### src/rtl/mux_pkg.sv
// mux_pkg: shared types and constants for the mux scan serializer and its
// 16:1 mux tree. Holds the FSM state encoding, the select/data widths and the
// first/terminal select index for each scan direction.
package mux_pkg;

  localparam int SEL_W  = 4;
  localparam int DATA_W = 16;

  // PARITY is only ever entered when MUX_SCAN_PARITY_EN is defined.
  typedef enum logic [1:0] {
    IDLE   = 2'd0,
    SHIFT  = 2'd1,
    PARITY = 2'd2
  } state_t;

  // Scan endpoints for LSB-first (sel 0 -> 15) and MSB-first (sel 15 -> 0).
  localparam logic [SEL_W-1:0] SEL_FIRST_LSB = 4'd0;
  localparam logic [SEL_W-1:0] SEL_LAST_LSB  = 4'd15;
  localparam logic [SEL_W-1:0] SEL_FIRST_MSB = 4'd15;
  localparam logic [SEL_W-1:0] SEL_LAST_MSB  = 4'd0;

  function automatic logic [SEL_W-1:0] sel_first(input bit msb_first);
    return msb_first ? SEL_FIRST_MSB : SEL_FIRST_LSB;
  endfunction

  function automatic logic [SEL_W-1:0] sel_last(input bit msb_first);
    return msb_first ? SEL_LAST_MSB : SEL_LAST_LSB;
  endfunction

  // Next select in scan order. Never called at the terminal index, so the
  // select register never wraps.
  function automatic logic [SEL_W-1:0] sel_step(input logic [SEL_W-1:0] s,
                                                input bit               msb_first);
    return msb_first ? (s - SEL_W'(1)) : (s + SEL_W'(1));
  endfunction

endpackage

### src/rtl/mux16to1.sv
// mux16to1: the team's 16:1 mux tree, built from mux4to1 stages which are in
// turn built from mux2to1 cells. Purely combinational.

// 2:1 mux cell.
module mux2to1 (
  input  logic a,
  input  logic b,
  input  logic s,
  output logic y
);
  assign y = s ? b : a;
endmodule

// 4:1 mux from three 2:1 cells; s[0] picks within pairs, s[1] between pairs.
module mux4to1 (
  input  logic [3:0] d,
  input  logic [1:0] s,
  output logic       y
);
  logic lo;
  logic hi;

  mux2to1 u_lo  (.a(d[0]), .b(d[1]), .s(s[0]), .y(lo));
  mux2to1 u_hi  (.a(d[2]), .b(d[3]), .s(s[0]), .y(hi));
  mux2to1 u_out (.a(lo),   .b(hi),   .s(s[1]), .y(y));
endmodule

// 16:1 mux from five 4:1 stages; s[1:0] picks within nibbles, s[3:2] picks the nibble.
module mux16to1 (
  input  logic [15:0] d,
  input  logic [3:0]  s,
  output logic        y
);
  logic [3:0] nib;

  for (genvar g = 0; g < 4; g++) begin : g_leaf
    mux4to1 u_leaf (.d(d[4*g +: 4]), .s(s[1:0]), .y(nib[g]));
  end

  mux4to1 u_root (.d(nib), .s(s[3:2]), .y(y));
endmodule

### src/rtl/mux_scan_serializer.sv
// mux_scan_serializer: accepts a 16-bit word over a valid/ready handshake,
// then steps the 16:1 mux select across every channel and emits one serial
// bit per beat over a second valid/ready handshake.
//
// Handshakes: a transfer happens on a rising clk edge where valid and ready
// are both high; a valid source holds its data stable until that edge, and
// ready may change freely without affecting the other side's outputs.
//
// Optional feature: define MUX_SCAN_PARITY_EN to append one even-parity beat
// after the 16 data beats. Without it a word is exactly 16 beats.
//
// FSM state is visible through busy (non-IDLE) and sel (current channel).
module mux_scan_serializer
  import mux_pkg::*;
#(
  parameter bit MSB_FIRST = 1'b0
) (
  input  logic              clk,
  input  logic              rst,
  input  logic [DATA_W-1:0] in_data,
  input  logic              in_valid,
  output logic              in_ready,
  output logic              bit_out,
  output logic              bit_valid,
  input  logic              bit_ready,
  output logic              bit_last,
  output logic [SEL_W-1:0]  sel,
  output logic              busy
);

  localparam logic [SEL_W-1:0] SEL_FIRST = sel_first(MSB_FIRST);
  localparam logic [SEL_W-1:0] SEL_LAST  = sel_last(MSB_FIRST);

  state_t            state;
  logic [DATA_W-1:0] word_q;
  logic              mux_y;

  // The mux tree reads the captured word at the current select.
  mux16to1 u_mux (.d(word_q), .s(sel), .y(mux_y));

  // Sequencer: capture in IDLE, step the select on each accepted beat, and
  // hold every registered output while the downstream stalls.
  always_ff @(posedge clk or posedge rst) begin
    if (rst) begin
      state     <= IDLE;
      word_q    <= '0;
      sel       <= SEL_FIRST;
      in_ready  <= 1'b1;
      bit_valid <= 1'b0;
      bit_last  <= 1'b0;
    end else begin
      case (state)
        IDLE: begin
          if (in_valid) begin
            word_q    <= in_data;
            sel       <= SEL_FIRST;
            state     <= SHIFT;
            in_ready  <= 1'b0;
            bit_valid <= 1'b1;
            bit_last  <= 1'b0;
          end
        end
        SHIFT: begin
          if (bit_ready) begin
            if (sel == SEL_LAST) begin
`ifdef MUX_SCAN_PARITY_EN
              // sel stays at the terminal index through the parity beat.
              state     <= PARITY;
              bit_last  <= 1'b1;
`else
              state     <= IDLE;
              in_ready  <= 1'b1;
              bit_valid <= 1'b0;
              bit_last  <= 1'b0;
`endif
            end else begin
              sel <= sel_step(sel, MSB_FIRST);
`ifndef MUX_SCAN_PARITY_EN
              // Last is flagged on the beat that will present the terminal index.
              bit_last <= (sel_step(sel, MSB_FIRST) == SEL_LAST);
`endif
            end
          end
        end
`ifdef MUX_SCAN_PARITY_EN
        PARITY: begin
          if (bit_ready) begin
            state     <= IDLE;
            in_ready  <= 1'b1;
            bit_valid <= 1'b0;
            bit_last  <= 1'b0;
          end
        end
`endif
        default: begin
          state     <= IDLE;
          in_ready  <= 1'b1;
          bit_valid <= 1'b0;
          bit_last  <= 1'b0;
        end
      endcase
    end
  end

`ifdef MUX_SCAN_PARITY_EN
  // The parity beat replaces the mux output with the even parity of the word.
  assign bit_out = (state == PARITY) ? ^word_q : mux_y;
`else
  assign bit_out = mux_y;
`endif

  assign busy = (state != IDLE);

endmodule

### config.mk
export PLATFORM = ihp-sg13g2
export DESIGN_NAME = mux_scan_serializer
export DESIGN_NICKNAME = d
export VERILOG_FILES = /design/src/rtl/mux_pkg.sv /design/src/rtl/mux16to1.sv /design/src/rtl/mux_scan_serializer.sv
export SDC_FILE = /design/constraint.sdc
export NUM_CORES = 1
export LEC_CHECK = 0
export ABC_AREA = 1
export CAP_MARGIN = 10
export CORE_AREA = 25 25 110 113
export CTS_BUF_LIST = sg13g2_buf_8
export DETAILED_ROUTE_END_ITERATION = 12
export DIE_AREA = 0 0 135 138
export DONT_BUFFER_PORTS = 1
export GPL_ROUTABILITY_DRIVEN = 1
export PLACE_DENSITY_LB_ADDON = 0.1
export SLEW_MARGIN = 20
export SYNTH_ARGS = -nofsm -noshare
export SYNTH_HDL_FRONTEND = slang
export SYNTH_HIERARCHICAL = 1
export SYNTH_SLANG_ARGS = --single-unit
### constraint.sdc
create_clock -name clk -period 2.75 [get_ports clk]
set_input_delay 0.1375 -clock clk [delete_from_list [all_inputs] [get_ports clk]]
set_output_delay 0.1375 -clock clk [all_outputs]
set_load 0.05 [all_outputs]
==> results of run 1 <==
==> where the power goes <==
group	total [mW]	switching (mW)	internal, mW
Sequential	0.811	0.142	0.670
Combinational	0.540	0.299	0.241
Clock	0.216	0.0808	0.135
Total	1.57	0.521	1.05
==> worst paths after layout <==
check                             endpoint  slack, ps  depth (start not counted)
worst max register to register   word_q[2]       1500                          4
worst max-delay path               bit_out       1240                         10
worst min-delay path            word_q[10]        120                          1
worst min register to register   word_q[0]        330                          1
min in group asynchronous       word_q[15]        190                          1
max in group asynchronous        bit_valid       2050                          3
==> worst reg2reg max path, stage by stage (launching register included) <==
cell	delay, ps
dfrbpq_1	510
inv_4	70
nand2_2	90
buf_1	230
mux2_2	230
==> through the flow <==
step / cell area [um2] / setup slack [ps] / power, mW
2_1_floorplan: 2419 / 1473 / 1.287
3_3_place_gp: 2415 / 1400 / 1.365
3_5_place_dp: 2415 / 1378 / 1.372
4_1_cts: 2538 / 1208 / 1.595
5_1_grt: 2538 / 1137 / 1.671
6_report: 2538 / 1240 / 1.567
==> cell usage after synthesis <==
cell,n,area [um2]
a21o_1,2,25.40
a21oi_1,1,9.072
buf_1,1,7.258
buf_16,1,45.36
buf_8,1,23.59
dfrbpq_1,23,1127
inv_1,6,32.66
inv_2,15,108.9
inv_4,1,10.89
mux2_1,9,163.3
mux2_2,7,139.7
nand2_1,15,108.9
nand2_2,48,522.5
nand3_1,1,9.072
nand4_1,1,10.89
nor2_1,3,21.77
nor2_2,1,10.89
nor2b_1,1,9.072
o21ai_1,2,18.14
xnor2_1,1,14.52
==> cell families (layout without fill, tap and decap cells) <==
kind of cell              Yosys count  count (layout)  share of synthesized area (%)
AOI/OAI and AO/OA                   5               5                          2.176
xor gates and xnor gates            1               1                         0.6002
buffers and inverters              25              38                          9.452
muxes                              16              16                          12.53
and+or+nand+nor                    70              70                          28.66
DFF                                23              23                          46.59
==> layer usage <==
| metal | global-route usage, % | up-vias | part of all wire [%] |
|---|---|---|---|
| Metal4 | 0 | 0 | 0.12 |
| Metal3 | 5.652 | 2 | 45 |
| Metal5 | 0 | - | 0 |
| Metal2 | 7.153 | 366 | 55 |
| Metal1 | - | 472 | - |
==> registers in the layout (all words and copies together), names as in the netlist <==
register and flops:
word_q 16, sel 4, bit_last 1, bit_valid 1, in_ready 1
==> cell type report <==
type                            instances  area (um2)  area share [%]
Sequential cell                        23        1127           44.39
Inverter                               22       152.4           6.004
Multi-Input combinational cell         92        1063           41.89
Timing Repair Buffer                   10       72.58           2.859
Clock inverter                          1       5.443          0.2144
Clock buffer                            5       117.9           4.646
==> qor.yml, run 1 <==
sta:
  period_share_pct: 54.90
  slew_headroom_pct: 79.22
  hold_viol: 0
  finalSetupViolCount: 0
  min_period_ps: 1510
  clock_skew_ps: 1.493
  rsz0062_at_grt: "no"
  fin_setup_tns_ps: 0
  holdWs_ps: 122.2
  drv_fanout: 0
  finalMaxSlewViolations: 0
  fmax_mhz: 662.3
  tightest_slew_ps: 521.2
clocking:
  cts.reportedPaths.clkPinSlew_ps: 30
  htreeDepth: 2
  clock_sinks: 23
  cts_resized: 0
  cts_setup_buffers: 0
  cts_made_buffers: 5
  postCtsHoldBufs: 0
  clockRootBuffer: "buf_8"
  clkLatencyLatePin_ps: 140
  cts_buffer_depth: 2
  cts_tree: "built"
layout:
  layout.nets: 174
  num-fill-cells: 464
  layout-drive-gt1-share_pct: 50.33
  antennaDiodeCount: 0
  area_growth_syn_to_layout_pct: 4.951
  layout_commonest_cell: "nand2_2"
  final_cell_mix: "nand2_2, dfrbpq_1, nand2_1, inv_2, buf_1"
  layoutNonFillerInstCount: 153
  post-route-util_pct: 36.13
synth:
  synthCells: 140
  synth.cell_area_um2: 2419
  ys_seq_area_share_pct: 46.59
  synth-seq-cells: 23
  syn_area_per_cell_um2: 17.28
  syn-num-nets: 160
  synth_warnings: 24
  ys_types: 20
die:
  die_h_um: 138
  ios: 29
  die_w_um: 135
  rows: 22
  initial_utilization_pct: 34.43
  die_area_um2: 18630
  fp.coreArea_um2: 7025
  n_tap_cell: 0
route:
  firstDrtPassIters: 3
  antenna_left: 0
  drt_iter0_drc: 27
  wl_metal2_um: 2228
  vias: 840
  via_per_inst: 5.490
  finalWirelength_um: 4042
  wl_metal4_um: 5
  wire_per_inst_um: 26.42
  wl_metal3_um: 1808
  drcViolationCount: 0
job:
  cap_viol_max_count: 0
critical_path:
  cpMostUsedCell: "nand2_2"
  end_kind: "primary output"
  cp-startpoint: "sel[0]"
  path_cells: "buf_1 -> buf_1 -> nand2_2 -> nand2_2 -> nand2_2 -> nand2_2 -> nand2_2 -> nand2_2 -> nand2_2 -> nand2_2"
  crit_path_top_delay_cell: "buf_1"
  critPathMaxStageDelay_ps: 290
  critPathMaxFanout: 8
  arrival_ps: 1370
  crit_required_ps: 2610
  start_kind: "flop"
  crit_family: "buffers and inverters"
  r2r_start: "bit_valid"
  path_class: "flop to primary output"
  critPathBufInv: 2
placed_design:
  io_buffers: 0
  place.detailed.hpwl_um: 3268
  post-place-cells: 147
  globalplace.congestion: 0.4789
pwr:
  power.density_nw_per_um2: 617.4
  cellLeakagePower_nw: 292.9
  ir_worst_vdd_v: 0.005887
global_routing:
  grt_max_degree: 9
  grt_antenna_before_repair: 0
  grt_pass1_vias: 936
  grt_pass1_wl_um: 6184
  groute.usage.overall_pct: 3.172
  gr-total-overflow: 0
hold_path:
  min_from: "in_data[10]"
  min_path_type: "input port to flop"
outcome:
  outcome: "completed"
No activity file was read; power rests on OpenSTA's default activity.
==> run 2, diff against run 1 <==
--- a/config.mk
+++ b/config.mk
@@ -5,12 +5,12 @@
 export SDC_FILE = /design/constraint.sdc
 export NUM_CORES = 1
 export LEC_CHECK = 0
-export ABC_AREA = 1
+export ABC_AREA = 0
 export CAP_MARGIN = 10
-export CORE_AREA = 25 25 110 113
+export CORE_AREA = 25 25 103 106
 export CTS_BUF_LIST = sg13g2_buf_8
 export DETAILED_ROUTE_END_ITERATION = 12
-export DIE_AREA = 0 0 135 138
+export DIE_AREA = 0 0 128 131
 export DONT_BUFFER_PORTS = 1
 export GPL_ROUTABILITY_DRIVEN = 1
 export PLACE_DENSITY_LB_ADDON = 0.1
==> constraint.sdc (replaced) <==
create_clock -name clk -period 1.3 [get_ports clk]
set_input_delay 0.065 -clock clk [delete_from_list [all_inputs] [get_ports clk]]
set_output_delay 0.065 -clock clk [all_outputs]
set_load 0.05 [all_outputs]
==> run 2 against run 1 <==
  * Sequential share of layout area rose by 5.9 points
  * Combinational power grew 100%
  * Synthesized cell count is 37% lower
  * Global-route usage down 0.068 points
  * Clock skew rose by 1.5 ps
  * Synthesized area fell by 15%
  * Core utilization grew 0.46 points
  * Count of clock-buffer cells in the layout did not move
  * First-iteration DRC count is 56% lower
  * Routed wire length fell by 16%
  * Critical path type unchanged
==> qor.yml, run 2 <==
route:
  vias: 668  # -20%
  antenna_left: 0  # unchanged
  wire_per_inst_um: 31.92  # +21%
  wl_metal2_um: 1896  # -15%
  wl_metal3_um: 1518  # -16%
  firstDrtPassIters: 3  # unchanged
  finalWirelength_um: 3415  # -16%
  wl_metal4_um: 0  # -100%
  drt_iter0_drc: 12  # -56%
  via_per_inst: 6.243  # +14%
  drcViolationCount: 0  # unchanged
sta:
  period_share_pct: 91.31
  slew_headroom_pct: 83.23  # +4.0 points
  tightest_slew_ps: 420.5  # -100.6 ps
  fmax_mhz: 842.4
  hold_viol: 0  # unchanged
  clock_skew_ps: 2.985  # +1.493 ps
  rsz0062_at_grt: "no"
  finalMaxSlewViolations: 0  # unchanged
  finalSetupViolCount: 0  # unchanged
  fin_setup_tns_ps: 0  # unchanged
  min_period_ps: 1187
  drv_fanout: 0  # unchanged
placed_design:
  post_dp_cell_area_um2: 2117  # -12%
  place.detailed.hpwl_um: 2787  # -15%
  post-place-cells: 101  # -31%
  globalplace.congestion: 0.4846  # +1.2%
  io_buffers: 0  # unchanged
die:
  die_area_um2: 16770  # -10%
  rows: 21  # -4.5%
  die_w_um: 128  # -5.2%
  ios: 29  # unchanged
  die_h_um: 131  # -5.1%
  fp.coreArea_um2: 6134  # -13%
  initial_utilization_pct: 33.57  # -0.86 points
  n_tap_cell: 0  # unchanged
outcome:
  outcome: "completed"
clocking:
  cts_tree: "built"
  htreeDepth: 2  # unchanged
  clkLatencyLatePin_ps: 140  # about the same
  clockRootBuffer: "buf_8"
  clock_sinks: 23  # unchanged
  cts.reportedPaths.clkPinSlew_ps: 30  # about the same
  postCtsHoldBufs: 0  # unchanged
  cts_made_buffers: 5  # unchanged
  cts_buffer_depth: 2  # unchanged
critical_path:
  critPathMaxFanout: 6  # -2
  crit_required_ps: 1240  # -1370 ps
  start_kind: "flop"
  arrival_ps: 1120  # -250 ps
  end_kind: "primary output"
  path_class: "flop to primary output"
synth:
  yosys.area_share.simple_pct: 6.960  # -22 points
  synthCells: 88  # -37%
  synth_warnings: 24  # unchanged
  yosysTopAreaCell: "dfrbpq_1"
  synth-seq-cells: 23  # unchanged
  synth_comb_area_leader: "multiplexers"
  ys_top_cells_by_area: "dfrbpq_1, mux2_1, mux2_2"
  synth_top_area_share_pct: 54.71  # +8.1 points
  synth_flop_cell: "dfrbpq_1"
  syn_area_per_cell_um2: 23.40  # +35%
  synth_most_common_cell: "mux2_1"
  ys_seq_area_share_pct: 54.71  # +8.1 points
  synth_mux_area_share_pct: 28.90  # +16 points
  ys_types: 19  # -5.0%
  synth_commonest_cells: "mux2_1, dfrbpq_1, mux2_2"
  synth.cell_area_um2: 2059  # -15%
  syn-num-nets: 108  # -33%
  synth_xor_area_share_pct: 0  # -0.60 points
  synth-compound-area-share_pct: 4.405  # +2.2 points
layout:
  antennaDiodeCount: 0  # unchanged
  final_cell_mix: "mux2_1, dfrbpq_1, buf_1"
  layout_commonest_cell: "mux2_1"
  layout.nets: 128  # -26%
  finalInstanceArea_um2: 2244  # -12%
  area_growth_syn_to_layout_pct: 8.987
  reg_top3: "word_q x16, sel x4"
  regMostFlops: "word_q"
  largest_reg_flops: 16  # unchanged
  layoutNonFillerInstCount: 107  # -30%
  layout-drive-gt1-share_pct: 16.82  # -34 points
global_routing:
  grt_pass1_wl_um: 5392  # -13%
  grt_max_degree: 9  # unchanged
  grt_pass1_vias: 790  # -16%
  gr-total-overflow: 0  # unchanged
  groute.usage.overall_pct: 3.104  # -0.068 points
  grt_antenna_before_repair: 0  # unchanged
job:
  cap_viol_max_count: 0  # unchanged
pwr:
  switching_share_pct: 26.60  # -6.7 points
  cellLeakagePower_nw: 254.2  # -13%
  p_int_mw: 2.287  # +120%
  pwr-share-comb_pct: 35.0  # +0.6 points
  p_sw_uw: 828.7  # +59%
  power.density_nw_per_um2: 1388  # +120%
  seq_power_share_pct: 50.3  # -1.5 points
  ir_worst_vdd_v: 0.003892  # -34%
  pwr-share-clk_pct: 14.7  # +0.9 points
hold_path:
  min_path_type: "input port to flop"
[run 2: cell types whose count changed in the layout (fill, tap and decap cells not counted), moves of 3 or more]
cell / delta
buf_1: +3
mux2_1: +15
nand2_1: -13
nand2_2: -48
inv_2: -15
a21oi_1: +5
[run 2: cells by family after synthesis]
logic type,after synthesis
mux,32
buf+inv,8
simple gates,15
flops,23
compound gates,10
[run 2: layout make-up]
| class | count | area (um2) |
|---|---|---|
| Multi-Input combinational cell | 57 | 829.2 |
| Timing Repair Buffer | 16 | 136.1 |
| Clock inverter | 1 | 5.443 |
| Clock buffer | 5 | 117.9 |
| Sequential cell | 23 | 1129 |
| Inverter | 5 | 27.22 |
| Fill cell | 394 | 3890 |
[run 2: per-stage QoR]
stage               hold WS, ps  total power, mW  setup slack (ps)  util (%)
finish                    49.01            3.116             112.9     36.59
global route              37.62            3.296             30.07     36.59
CTS                       42.09            3.160             23.55     36.56
detailed placement        195.4            2.682             136.9     34.52
global placement          195.6            2.681             183.0     34.52
floorplan                 183.9            2.411             71.52         -
[run 2: routing by layer]
metal   global-route usage (%)  up-vias  part of all wire, %
Metal5                       0        -                    0
Metal3                   4.976        0                   44
Metal2                   7.696      292                   56
Metal1                       -      376                    -
Metal4                       0        0                    0
[run 2: final timing paths]
path,start,endpoint,slack [ps],depth (start not counted)
hold reg to reg,word_q[8],word_q[8],310,1
setup / recovery,sel[0],bit_out,110,6
max in group asynchronous,rst,in_ready,910,2
hold / removal,in_valid,bit_valid,50,2
setup reg to reg,sel[0],sel[0],270,5
min in group asynchronous,rst,sel[0],100,1
[run 2: power by group through the flow]
stage	clock [mW]	sequential (mW)	combinational, mW
floorplan	0	1.68	0.728
global placement	0	1.59	1.09
CTS	0.475	1.57	1.11
detailed placement	0	1.58	1.10
finish	0.459	1.57	1.09
global route	0.502	1.61	1.18
[run 2: repair_timing]
item / in CTS / in global routing
setup endpoints to repair: 1 / 1
resized for setup: 1 / 1
setup buffers: 0 / 0
[run 2: worst max-delay path: stages, from the launching register on]
cell      delay, ps
dfrbpq_2        220
buf_2           130
mux2_1          170
mux2_1          110
mux2_1          110
mux2_1          130
buf_8           100
==> run 3, diff against run 2 <==
--- a/config.mk
+++ b/config.mk
@@ -7,10 +7,10 @@
 export LEC_CHECK = 0
 export ABC_AREA = 0
 export CAP_MARGIN = 10
-export CORE_AREA = 25 25 103 106
+export CORE_AREA = 25 25 88 91
 export CTS_BUF_LIST = sg13g2_buf_8
 export DETAILED_ROUTE_END_ITERATION = 12
-export DIE_AREA = 0 0 128 131
+export DIE_AREA = 0 0 113 116
 export DONT_BUFFER_PORTS = 1
 export GPL_ROUTABILITY_DRIVEN = 1
 export PLACE_DENSITY_LB_ADDON = 0.1
==> run 3 against run 2 <==
  * First-iteration DRC count rose by 83%
  * Routed wire length is 4.6% lower
  * Global-route usage increased by 0.52 points
  * Highest routed layer is now Metal4
  * Register-to-register slack improved by 80 ps
  * Count of clock-buffer cells in the layout stayed put
  * Via count rose by 2.7%
  * Largest power group unchanged
  * Fmax grew 0.38%
==> qor.yml, run 3 (synthesized netlist as in run 2, its figures left out) <==
outcome:
  outcome: "completed"
placed_design:
  io_buffers: 0  # unchanged
  globalplace.congestion: 0.5062  # +4.5%
  place.detailed.hpwl_um: 2626  # -5.8%
global_routing:
  metal4_usage_pct: 0  # unchanged
  gr-max-usage-layer: "Metal2"
  use_metal3_pct: 6.691  # +1.7 points
  gr-total-overflow: 0  # unchanged
  grt_max_degree: 9  # unchanged
  grtUsagemetal2_pct: 7.876  # +0.18 points
  groute.usage.overall_pct: 3.624  # +0.52 points
  grt_antenna_before_repair: 0  # unchanged
  grt_pass1_vias: 745  # -5.7%
  grt_pass1_wl_um: 4953  # -8.1%
layout:
  seq_area_um2: 1129  # unchanged
  num-fill-cells: 205  # -48%
  largest_reg_flops: 16  # unchanged
  regMostFlops: "word_q"
  layout.nets: 127  # -0.78%
  layout_commonest_cell: "mux2_1"
  reg_top3: "word_q x16, sel x4"
  area_growth_syn_to_layout_pct: 8.987  # unchanged
  final_cell_mix: "mux2_1, dfrbpq_1, buf_1"
  multi_input_area_um2: 829.2  # unchanged
  layout-drive-gt1-share_pct: 17.92  # +1.1 points
  antennaDiodeCount: 0  # unchanged
critical_path:
  ff2ff_path_depth: 4  # -1
  path_class: "flop to primary output"
  crit_required_ps: 1240  # about the same
  critPathMaxFanout: 6  # unchanged
  r2r-end: "sel[0]"
  start_kind: "flop"
  r2r_start: "sel[1]"
  rrSetupSlack_ps: 350  # +80 ps
  arrival_ps: 1120  # about the same
  end_kind: "primary output"
die:
  n_tap_cell: 0  # unchanged
  ios: 29  # unchanged
  die_w_um: 113  # -12%
  die_h_um: 116  # -11%
  die_area_um2: 13110  # -22%
  initial_utilization_pct: 51.36  # +18 points
  fp.coreArea_um2: 4010  # -35%
  rows: 17  # -19%
sta:
  drv_fanout: 0  # unchanged
  period_share_pct: 90.97  # -0.35 points
  finalMaxSlewViolations: 0  # unchanged
  finalSetupViolCount: 0  # unchanged
  tightest_slew_ps: 424.7  # +4.153 ps
  clock_skew_ps: 1.813  # -1.172 ps
  hold_viol: 0  # unchanged
  rsz0062_at_grt: "no"
  slew_headroom_pct: 83.06  # -0.17 points
  fin_setup_tns_ps: 0  # unchanged
  min_period_ps: 1183  # -4.499 ps
  fmax_mhz: 845.6  # +0.38%
route:
  wire_per_inst_um: 30.73  # -3.7%
  drcViolationCount: 0  # unchanged
  via_per_inst: 6.472  # +3.7%
  antenna_left: 0  # unchanged
  vias: 686  # +2.7%
  drt_iter0_drc: 22  # +10
  firstDrtPassIters: 4  # +1
  finalWirelength_um: 3257  # -4.6%
clocking:
  cts_setup_buffers: 0  # unchanged
  cts_buffer_depth: 2  # unchanged
  cts.reportedPaths.clkPinSlew_ps: 30  # about the same
  clkLatencyLatePin_ps: 140  # about the same
  cts_made_buffers: 5  # unchanged
  htreeDepth: 2  # unchanged
  clockRootBuffer: "buf_8"
  clock_sinks: 23  # unchanged
  cts_tree: "built"
pwr:
  cellLeakagePower_nw: 125.7  # -51%
  power.density_nw_per_um2: 1391  # +0.23%
  ir_worst_vdd_v: 0.006358  # +63%
  power_mw: 3.123  # +0.23%
hold_path:
  min_from: "in_data[14]"
  min_path_cells: 1  # -1
  hold-path-endpoint: "word_q[14]"
  min_path_type: "input port to flop"
job:
  cap_viol_max_count: 0  # unchanged
==> run 3: cell types whose count changed in the layout (fill, tap and decap cells not counted), sizes merged <==
cell / delta
buf: -1
==> run 3: layout make-up <==
cell class	count	share of cell area (%)
multi-input combinational	57	36.94
sequential	23	50.28
timing repair buffer	15	6.063
clock buffer	5	5.255
inverter	5	1.213
clock inverter	1	0.2425
==> run 3: worst max path at each step <==
stage          startpoint       to  slack (ps)
5_1_grt            sel[0]  bit_out          50
3_5_place_dp       sel[0]  bit_out         150
6_report           sel[0]  bit_out         120
3_3_place_gp       sel[0]  bit_out         190
2_1_floorplan      sel[0]  bit_out          70
4_1_cts            sel[0]  bit_out          30
==> run 3: layer usage <==
metal	wire (um)	up-vias
Metal3	1623	16
Metal2	1572	294
Metal1	-	376
Metal4	61	0
Metal5	0	-
==> run 3: where the power goes <==
part	switching (mW)	internal [mW]	total [mW]
registers	0.171	1.41	1.58
logic	0.485	0.602	1.09
clock network	0.172	0.286	0.458
total	0.827	2.30	3.12
==> run 3: worst max-delay path: stages, from the launching register on <==
cell and delay (ps):
dfrbpq_2 220, buf_4 130, mux2_1 160, mux2_1 120, mux2_1 110, mux2_1 130
buf_8 100
==> run 3: what timing repair did <==
item,in CTS,in global routing
hold buffers,0,0
gates cloned,0,0
gates resized for setup,1,2
endpoints found under the setup margin,1,1
==> run 3: stage by stage <==
step / cells / util [%] / hold WS (ps) / worst slack [ps] / area (um2)
2_1_floorplan: 88 / - / 183.9 / 71.52 / 2059
3_3_place_gp: 100 / 52.67 / 192.7 / 185.7 / 2112
3_5_place_dp: 100 / 52.67 / 195.5 / 152.1 / 2112
4_1_cts: 106 / 55.79 / 44.71 / 27.75 / 2237
5_1_grt: 106 / 55.97 / 42.57 / 50.92 / 2244
6_report: 106 / 55.97 / 51.02 / 117.4 / 2244
